==> config.mk <==
export PLATFORM = ihp-sg13g2
export DESIGN_NAME = if_prefetch_unit
export DESIGN_NICKNAME = d
export VERILOG_FILES = /design/src/rtl/if_prefetch_unit_pkg.sv /design/src/rtl/if_prefetch_unit_fetch_queue.sv /design/src/rtl/if_prefetch_unit.sv
export SDC_FILE = /design/constraint.sdc
export NUM_CORES = 1
export LEC_CHECK = 0
export BUFFER_PORTS_ARGS = -buffer_cell sg13g2_buf_2
export CORE_UTILIZATION = 40
export CTS_CLUSTER_SIZE = 5
export DETAILED_ROUTE_END_ITERATION = 10
export SYNTH_ARGS = -nofsm -noshare
export SYNTH_HDL_FRONTEND = slang
export SYNTH_SLANG_ARGS = --single-unit
==> constraint.sdc <==
create_clock -name clk -period 2.7 [get_ports clk]
set_input_delay 0.405 -clock clk [delete_from_list [all_inputs] [get_ports clk]]
set_output_delay 0.405 -clock clk [all_outputs]
set_load 0.05 [all_outputs]
==> src/rtl/if_prefetch_unit_pkg.sv <==
// Shared types and constants for the instruction-fetch prefetch unit.
package if_prefetch_unit_pkg;

  localparam int          INSTR_W      = 32;
  localparam logic [31:0] BUBBLE_INSTR = 32'hffffffff;

  typedef enum logic [1:0] {
    S_IDLE    = 2'd0,
    S_REQ     = 2'd1,
    S_DISCARD = 2'd2
  } fetch_state_t;

  typedef struct packed {
    logic [INSTR_W-1:0] instr;
    logic [31:0]        pcadd;
  } fetch_entry_t;

  function automatic logic [31:0] next_pc(input logic [31:0] pc);
    return pc + 32'd4;
  endfunction

endpackage

==> src/rtl/if_prefetch_unit_fetch_queue.sv <==
// Synchronous FIFO holding fetched {instr, PC+4} entries; clear flushes it in one cycle.
module fetch_queue
  import if_prefetch_unit_pkg::*;
#(
  parameter int WIDTH = 64,
  parameter int DEPTH = 4,
  localparam int PTR_W = $clog2(DEPTH),
  localparam int CNT_W = PTR_W + 1
) (
  input  logic             clk,
  input  logic             rst,
  input  logic             push,
  input  logic             pop,
  input  logic             clear,
  input  logic [WIDTH-1:0] wdata,
  output logic [WIDTH-1:0] rdata,
  output logic             full,
  output logic             empty,
  output logic [CNT_W-1:0] count
);

  localparam logic [CNT_W-1:0] DEPTH_C = CNT_W'(DEPTH);

  logic [WIDTH-1:0] mem [DEPTH];
  logic [PTR_W-1:0] wr_ptr;
  logic [PTR_W-1:0] rd_ptr;

  always_ff @(posedge clk or posedge rst) begin
    if (rst) begin
      wr_ptr <= '0;
      rd_ptr <= '0;
      count  <= '0;
    end else if (clear) begin
      wr_ptr <= '0;
      rd_ptr <= '0;
      count  <= '0;
    end else begin
      if (push) wr_ptr <= wr_ptr + 1'b1;
      if (pop)  rd_ptr <= rd_ptr + 1'b1;
      case ({push, pop})
        2'b10:   count <= count + 1'b1;
        2'b01:   count <= count - 1'b1;
        default: count <= count;
      endcase
    end
  end

  // Storage needs no reset: an entry is only read after it has been written.
  always_ff @(posedge clk) begin
    if (push && !clear) mem[wr_ptr] <= wdata;
  end

  assign rdata = mem[rd_ptr];
  assign full  = (count == DEPTH_C);
  assign empty = (count == '0);

endmodule

==> src/rtl/if_prefetch_unit.sv <==
// Fetch stage: owns the fetch PC, issues req/ack word fetches and feeds IF/ID from a prefetch queue.
// Optional same-cycle bypass of an empty queue is enabled by defining IF_PREFETCH_BYPASS_EN.
module if_prefetch_unit
  import if_prefetch_unit_pkg::*;
#(
  parameter int          DEPTH    = 4,
  parameter logic [31:0] RESET_PC = 32'h0
) (
  input  logic        clk,
  input  logic        rst,
  input  logic        stall,
  input  logic        redirect,
  input  logic [31:0] redirect_pc,
  output logic        imem_req,
  output logic [31:0] imem_addr,
  input  logic        imem_ack,
  input  logic [31:0] imem_rdata,
  output logic        if_valid,
  output logic [31:0] if_instr,
  output logic [31:0] if_pcadd
);

  localparam int               CNT_W  = $clog2(DEPTH) + 1;
  localparam logic [CNT_W-1:0] LAST_C = CNT_W'(DEPTH - 1);

  fetch_state_t     state;
  logic [31:0]      fetch_pc;
  logic             q_push;
  logic             q_pop;
  logic             q_clear;
  logic             q_full;
  logic             q_empty;
  logic [CNT_W-1:0] q_count;
  fetch_entry_t     q_head;
  fetch_entry_t     q_wdata;
  logic             take_ack;
  logic             bypass_hit;
  logic             fills_up;

  assign take_ack = (state == S_REQ) && imem_ack;

`ifdef IF_PREFETCH_BYPASS_EN
  assign bypass_hit = q_empty && take_ack && !stall && !redirect;
`else
  assign bypass_hit = 1'b0;
`endif

  // Redirect wins over push and pop: the queue is flushed and any returning word dropped.
  assign q_clear  = redirect;
  assign q_push   = take_ack && !redirect && !bypass_hit;
  assign q_pop    = !stall && !q_empty && !redirect;
  assign q_wdata  = '{instr: imem_rdata, pcadd: next_pc(fetch_pc)};
  assign fills_up = (q_count == LAST_C) && q_push && !q_pop;

  fetch_queue #(
    .WIDTH ($bits(fetch_entry_t)),
    .DEPTH (DEPTH)
  ) u_queue (
    .clk   (clk),
    .rst   (rst),
    .push  (q_push),
    .pop   (q_pop),
    .clear (q_clear),
    .wdata (q_wdata),
    .rdata (q_head),
    .full  (q_full),
    .empty (q_empty),
    .count (q_count)
  );

  // imem_addr always equals fetch_pc while in S_REQ; S_DISCARD keeps the stale address until its ack.
  always_ff @(posedge clk or posedge rst) begin
    if (rst) begin
      state     <= S_IDLE;
      imem_req  <= 1'b0;
      imem_addr <= RESET_PC;
      fetch_pc  <= RESET_PC;
    end else begin
      case (state)
        S_IDLE: begin
          if (redirect) begin
            fetch_pc  <= redirect_pc;
            imem_addr <= redirect_pc;
            imem_req  <= 1'b1;
            state     <= S_REQ;
          end else if (!q_full) begin
            imem_addr <= fetch_pc;
            imem_req  <= 1'b1;
            state     <= S_REQ;
          end
        end
        S_REQ: begin
          if (imem_ack) begin
            if (redirect) begin
              fetch_pc  <= redirect_pc;
              imem_addr <= redirect_pc;
            end else begin
              fetch_pc  <= next_pc(fetch_pc);
              imem_addr <= next_pc(fetch_pc);
              if (fills_up) begin
                imem_req <= 1'b0;
                state    <= S_IDLE;
              end
            end
          end else if (redirect) begin
            fetch_pc <= redirect_pc;
            state    <= S_DISCARD;
          end
        end
        S_DISCARD: begin
          if (redirect) fetch_pc <= redirect_pc;
          if (imem_ack) begin
            imem_req <= 1'b0;
            state    <= S_IDLE;
          end
        end
        default: begin
          imem_req <= 1'b0;
          state    <= S_IDLE;
        end
      endcase
    end
  end

  always_comb begin
    if_valid = !q_empty;
    if_instr = q_empty ? BUBBLE_INSTR : q_head.instr;
    if_pcadd = q_empty ? 32'h0 : q_head.pcadd;
`ifdef IF_PREFETCH_BYPASS_EN
    if (bypass_hit) begin
      if_valid = 1'b1;
      if_instr = imem_rdata;
      if_pcadd = next_pc(imem_addr);
    end
`endif
  end

endmodule

==> impl_metrics.csv, run 1 <==
group,metric,value,unit
outcome,outcome,"finished with violations",
outcome,violations,"max-fanout violations",
route,dr_wl_metal3,29.1,mm
clock_network,clk_latency,0.41,ns
sta,rsz0062_at_grt,"no",
hold_path,whs_path_depth,2,
sta,timing.final.ws_setup,0.479,ns
sta,fin_skew,0.0148,ns
worst_setup_path,critical_path_class,"flip-flop to output port",
global_route,grt_util_all_layers,8.52,%
sta,slew_headroom,81.0,%
route,routed_via_density,6.10,
clock_network,cts_root_buffer,"buf_8",
placement,hpwl,47.3,mm
clock_network,cts_max_level,4,
worst_setup_path,start_kind,"flip-flop",
logic_synthesis,netlist-cell-type-count,34,
layout,final_cell_count_no_fill,2005,
floorplanning,io_pins,167,
hold_path,whs_endpoint,"state[1]$_DFFE_PP0P_",
worst_setup_path,cp.required,2.30,ns
floorplanning,die_y,308,µm
worst_setup_path,max_stage_delay,0.33,ns
route,drt_first_iter_violations,634,
floorplanning,num_rows,71,
route,drc,0,
clock_network,ctsHoldBuffers,0,
hold_path,hp-class,"primary input to flip-flop",
floorplanning,initial_utilization,40.8,%
placement,place_area,33200,µm²
clock_network,post_cts_resized,0,
clock_network,numCtsBuffers,83,
power,p_clk_share,32.9,%
route,metal2_length,31.3,mm
hold_path,hp-start,"imem_ack",
worst_setup_path,crit_chain,"buf_2, buf_1, mux4_1, nor2b_1, buf_2",
floorplanning,dieArea,94800,µm²
sta,worstMarginPinSlew,0.475,ns
worst_setup_path,reg2reg_to,"u_queue.mem[2][26]$_DFFE_PP_",
logic_synthesis,yosys.area.top_type,"dfrbpq_1",
route,ant_nets,0,
worst_setup_path,crit_slowest_cell,"dfrbpq_1",
worst_setup_path,ff2ff_setup_slack,0.63,ns
power,pwr-share-seq,45.6,%
power,intPower,16.2,mW
placement,dp.cells,1908,
sta,finalMaxSlewViolations,0,
power,irDropWorstVdd,9.32,mV
route,routed-via-count,12200,
placement,io_buffer_count,166,
global_route,grt_max_degree,17,
logic_synthesis,syn-cell-area,29800,µm²
worst_setup_path,end_kind,"output port",
route,wl_metal4,1.60,mm
floorplanning,die_w,308,µm
worst_setup_path,r2r_start,"fetch_pc[3]$_DFFE_PP0P_",
logic_synthesis,yosysWarnings,1,
sta,drv_fanout,1,
sta,hold_slack,0.167,ns
global_route,antenna_found_initial,0,
worst_setup_path,cpMostUsedCell,"buf_2",
clock_network,post_cts.repair.setup_buffers,0,
layout,fillCellCount,3875,
route,wl_per_cell,31.0,µm
logic_synthesis,postSynthCellCount,1465,
layout,drive_gt1_share,14.9,%
clock_network,cts_tree,"done",
logic_synthesis,ys_seq_area_share,54.3,%
layout,areaGrowthSynthToFinish,26.1,%
sta,setup_viol,0,
power,netSwitchingPower,5.26,mW
placement,dp_slack,0.529,ns
placement,place_congestion,0.518,
logic_synthesis,yosysTopAreaCellShare,54.3,%
route,drt_wl_total,62.2,mm
layout,num-nets-final,2062,
clock_network,clock_sinks,330,
route,dr.pass1.iters,5,
logic_synthesis,synth_ff_type,"dfrbpq_1",
flow_run,cap_violations,0,
layout,n_antenna_cell,0,
power,swShare,24.5,%
clock_network,clk_pin_slew_worst_paths,0.02,ns
layout,final_area,37600,µm²
global_route,grt_pass1_wl,94.3,mm
power,p_leak,2510,nW
sta,period_needed,2.22,ns
worst_setup_path,r2r_cells,6,
global_route,gr-total-overflow,0,
power,power.total,21.5,mW
sta,timing.final.hold_violations,0,
sta,fmax,450,MHz
floorplanning,core_area,73000,µm²
logic_synthesis,avgSynthCellArea,20.3,µm²
floorplanning,well_tap_count,0,
logic_synthesis,synthTopCellsByArea,"dfrbpq_1, mux2_1, mux4_1",
logic_synthesis,ys_ff_latch,330,
layout,fin_util,51.4,%
worst_setup_path,cp_max_fo,8,
global_route,grt_pass1_vias,13000,
worst_setup_path,crit_arrival,1.82,ns
sta,fin_crit_sh,82.3,%
power,comb_power_share,21.4,%
sta,fin_setup_tns,0,ns
power,p_per_area,573,nW/µm²
clock_network,cts_buffer_depth,3,
routing by layer:
metal | share of wire [%] | vias up | global-route usage [%]
Metal1 | - | 6316 | -
Metal2 | 50 | 5626 | 19.9
Metal3 | 47 | 282 | 14.5
Metal4 | 2.6 | 10 | 0.0314
Metal5 | 0.29 | - | 0.0692
worst max-delay path by stage:
stage,cells past startpoint,startpoint,endpoint,slack [ns]
floorplan,1,rst,fetch_pc[0]$_DFFE_PP0P_,0.80
global placement,8,imem_ack,u_queue.mem[1][20]$_DFFE_PP_,0.59
detailed placement,7,imem_ack,u_queue.mem[3][58]$_DFFE_PP_,0.53
CTS,5,u_queue.rd_ptr[1]$_DFFE_PP0P_,if_pcadd[28],0.44
global route,5,u_queue.count[2]$_DFFE_PP0P_,if_pcadd[20],0.30
finish,5,u_queue.rd_ptr[0]$_DFFE_PP0P_,if_pcadd[14],0.48
kinds of logic after synthesis:
group	synth area share, %
DFF	54.3
xor gates and xnor gates	2.63
other	0.0244
buffers and inverters	4.84
and+or+nand+nor	12.8
AOI/OAI and AO/OA	8.48
muxes	16.9
power groups by stage:
stage               combinational (mW)  clock (mW)  sequential, mW
floorplan                         3.14           0            9.93
global placement                  4.56           0            9.82
detailed placement                4.62           0            9.86
CTS                               4.66        7.13            9.83
global route                      5.01        7.35            9.96
finish                            4.61        7.08            9.82
cell usage in the layout, fill, tap and decap left out, types with 13 or more instances in the layout:
cell type / n
dfrbpq_1: 330
tiehi: 256
buf_2: 186
nor2_1: 167
a21oi_1: 145
mux2_1: 143
buf_1: 143
buf_16: 96
mux4_1: 64
o21ai_1: 62
nand2_1: 52
xnor2_1: 41
nor2b_1: 40
or2_1: 37
nand3_1: 36
nor3_1: 26
inv_1: 25
nand4_1: 21
a22oi_1: 19
a221oi_1: 19
and2_1: 16
a21o_1: 13
xor2_1: 13
critical path, delay by kind of cell, from the launching register on:
family | cells | cell delay (ns)
simple gates | 1 | 0.09
buf+inv | 3 | 0.67
flops | 1 | 0.33
mux | 1 | 0.33
synthesized netlist by cell type, drive strengths merged, types with 21 or more instances:
master and count:
dfrbpq 330, nand4 21, nor3 29, buf 148, nand2 52, or2 37, mux4 64, nand3 36
inv 25, xnor2 41, nor2b 40, o21ai 62, mux2 143, a21oi 145, nor2 169
registers in the layout (all words and copies together), names as in the netlist:
signal	flops
imem_addr	32
fetch_pc	32
u_queue.count	3
imem_req	1
state	2
u_queue.wr_ptr	2
u_queue.mem	256
u_queue.rd_ptr	2
layout make-up:
type                       count  area (µm²)  share of cell area (%)
inverter                      25         136                   0.362
tie                          256        1860                    4.95
timing repair buffer         336        2860                    7.62
sequential                   330       16200                    43.0
multi-input combinational    961       12200                    32.4
clock buffer                  97        4380                    11.7
No activity file was read; power rests on OpenSTA's default activity.
==> run 2: changes to the inputs <==
==> constraint.sdc (replaced) <==
create_clock -name clk -period 2.1 [get_ports clk]
set_input_delay 0.315 -clock clk [delete_from_list [all_inputs] [get_ports clk]]
set_output_delay 0.315 -clock clk [all_outputs]
set_load 0.05 [all_outputs]
==> impl_metrics.csv, run 2 (synthesis results as in run 1) <==
group,metric,value,unit
sta,finalMaxSlewViolations,0,
worst_setup_path,ff2ff_setup_slack,0.20,ns
layout,final_area,38000,µm²
floorplanning,well_tap_count,0,
route,drt_first_iter_violations,666,
placement,place_area,33600,µm²
hold_path,whs_path_depth,2,
route,drc,0,
global_route,grt_use_metal4,0.0851,%
global_route,gr-total-overflow,0,
placement,hpwl,47.7,mm
floorplanning,die_y,308,µm
floorplanning,io_pins,167,
sta,fmax,524,MHz
worst_setup_path,reg2reg_to,"u_queue.mem[0][20]$_DFFE_PP_",
floorplanning,num_rows,71,
hold_path,whs_endpoint,"state[1]$_DFFE_PP0P_",
hold_path,hp-start,"imem_ack",
sta,period_needed,1.91,ns
sta,timing.final.hold_violations,0,
power,p_leak,2480,nW
worst_setup_path,cp.required,1.78,ns
sta,setup_viol,0,
global_route,grt_max_degree,17,
hold_path,hp-class,"primary input to flip-flop",
placement,place_congestion,0.529,
layout,mostFrequentLayoutCell,"dfrbpq_1",
global_route,metal2_usage,20.0,%
clock_network,cts_root_buffer,"buf_8",
layout,largest_register_ffs,256,
global_route,grt_use_metal3,14.4,%
floorplanning,initial_utilization,40.8,%
sta,rsz0062_at_grt,"no",
clock_network,cts_buffer_depth,3,
route,wl_per_cell,30.8,µm
clock_network,ctsHoldBuffers,0,
global_route,grt_pass1_wl,94.3,mm
sta,fin_skew,0.00475,ns
route,routed_via_density,6.08,
worst_setup_path,crit_arrival,1.59,ns
worst_setup_path,r2r_cells,6,
sta,fin_crit_sh,90.8,%
floorplanning,dieArea,94800,µm²
clock_network,post_cts.repair.setup_buffers,0,
power,p_per_area,731,nW/µm²
outcome,violations,"max-fanout violations",
layout,drive_gt1_share,16.1,%
clock_network,numCtsBuffers,83,
clock_network,cts_tree,"done",
worst_setup_path,start_kind,"flip-flop",
clock_network,clk_latency,0.40,ns
layout,final_cell_mix,"dfrbpq_1, tiehi, buf_2",
sta,drv_fanout,1,
outcome,outcome,"finished with violations",
route,ant_nets,0,
clock_network,clock_sinks,330,
worst_setup_path,r2r_start,"fetch_pc[3]$_DFFE_PP0P_",
clock_network,cts_max_level,4,
layout,largest_register,"u_queue.mem",
route,routed-via-count,12400,
worst_setup_path,critical_path_class,"flip-flop to output port",
layout,fillCellCount,3919,
global_route,antenna_found_initial,0,
sta,worstMarginPinSlew,0.454,ns
sta,fin_setup_tns,0,ns
sta,slew_headroom,81.9,%
layout,num-nets-final,2089,
global_route,grt_pass1_vias,13200,
layout,areaGrowthSynthToFinish,27.6,%
floorplanning,die_w,308,µm
layout,largest_registers,"u_queue.mem: 256 flops, fetch_pc: 32 flops, imem_addr: 32 flops",
worst_setup_path,end_kind,"output port",
flow_run,cap_violations,0,
global_route,top_usage_layer,"Metal2",
route,dr.pass1.iters,4,
route,drt_wl_total,62.6,mm
layout,n_antenna_cell,0,
power,irDropWorstVdd,12.1,mV
floorplanning,core_area,73000,µm²
placement,io_buffer_count,166,
global_route,grt_util_all_layers,8.51,%
clock_network,clk_pin_slew_worst_paths,0.02,ns
worst_setup_path,cp_max_fo,8,
-- run 2: area by class of cell --
class                      count  area [µm²]  share of cell area [%]
clock buffer                  97        4380                    11.5
inverter                      25         136                   0.358
multi-input combinational    961       12200                    32.0
sequential                   330       16200                    42.6
tie                          256        1860                    4.89
timing repair buffer         363        3280                    8.63
-- run 2: critical path, cell delays in order (launching register included) --
cell	delay, ns
dfrbpq_1	0.29
buf_8	0.16
buf_4	0.13
buf_2	0.17
mux4_1	0.19
or2_1	0.11
buf_2	0.14
-- run 2: metal layers --
| metal | up-vias | share of wire, % | wire length (µm) |
|---|---|---|---|
| Metal3 | 270 | 46 | 29000 |
| Metal2 | 5712 | 51 | 32000 |
| Metal5 | - | 0.078 | 49 |
| Metal1 | 6366 | - | - |
| Metal4 | 7 | 2.6 | 1640 |
-- run 2: how the worst max path moves through the flow --
stage          slack [ns]                            to  cells after the start                     startpoint
2_1_floorplan        0.29       fetch_pc[0]$_DFFE_PP0P_                      1                            rst
3_3_place_gp         0.32  u_queue.mem[2][20]$_DFFE_PP_                      6        fetch_pc[3]$_DFFE_PP0P_
4_1_cts              0.05                  if_instr[15]                      5  u_queue.rd_ptr[0]$_DFFE_PP0P_
6_report             0.19                  if_instr[10]                      6  u_queue.rd_ptr[0]$_DFFE_PP0P_
5_1_grt              0.06                   if_pcadd[1]                      4  u_queue.rd_ptr[0]$_DFFE_PP0P_
3_5_place_dp         0.18  u_queue.mem[0][39]$_DFFE_PP_                      9                       imem_ack
-- run 2: through the flow --
step	power [mW]	hold slack (ns)	setup slack [ns]	instances	util (%)
4_1_cts	27.9	0.0528	0.0500	2032	52.0
3_5_place_dp	18.7	0.282	0.178	1935	46.0
6_report	27.8	0.0784	0.192	2032	52.0
5_1_grt	28.8	0.0595	0.0566	2032	52.0
3_3_place_gp	18.6	0.277	0.318	1934	46.0
2_1_floorplan	16.8	0.281	0.289	1720	-
-- run 2: timing repair --
| action | in CTS | in global routing |
|---|---|---|
| setup endpoints to repair | 49 | 4 |
| gates resized for setup | 1 | 3 |
| pin swaps | 0 | 0 |
-- run 2: where the power goes --
group          internal [mW]  total, mW  switching [mW]
sequential              11.7       12.6           0.885
combinational           2.60       6.06            3.45
clock                   6.64       9.13            2.49
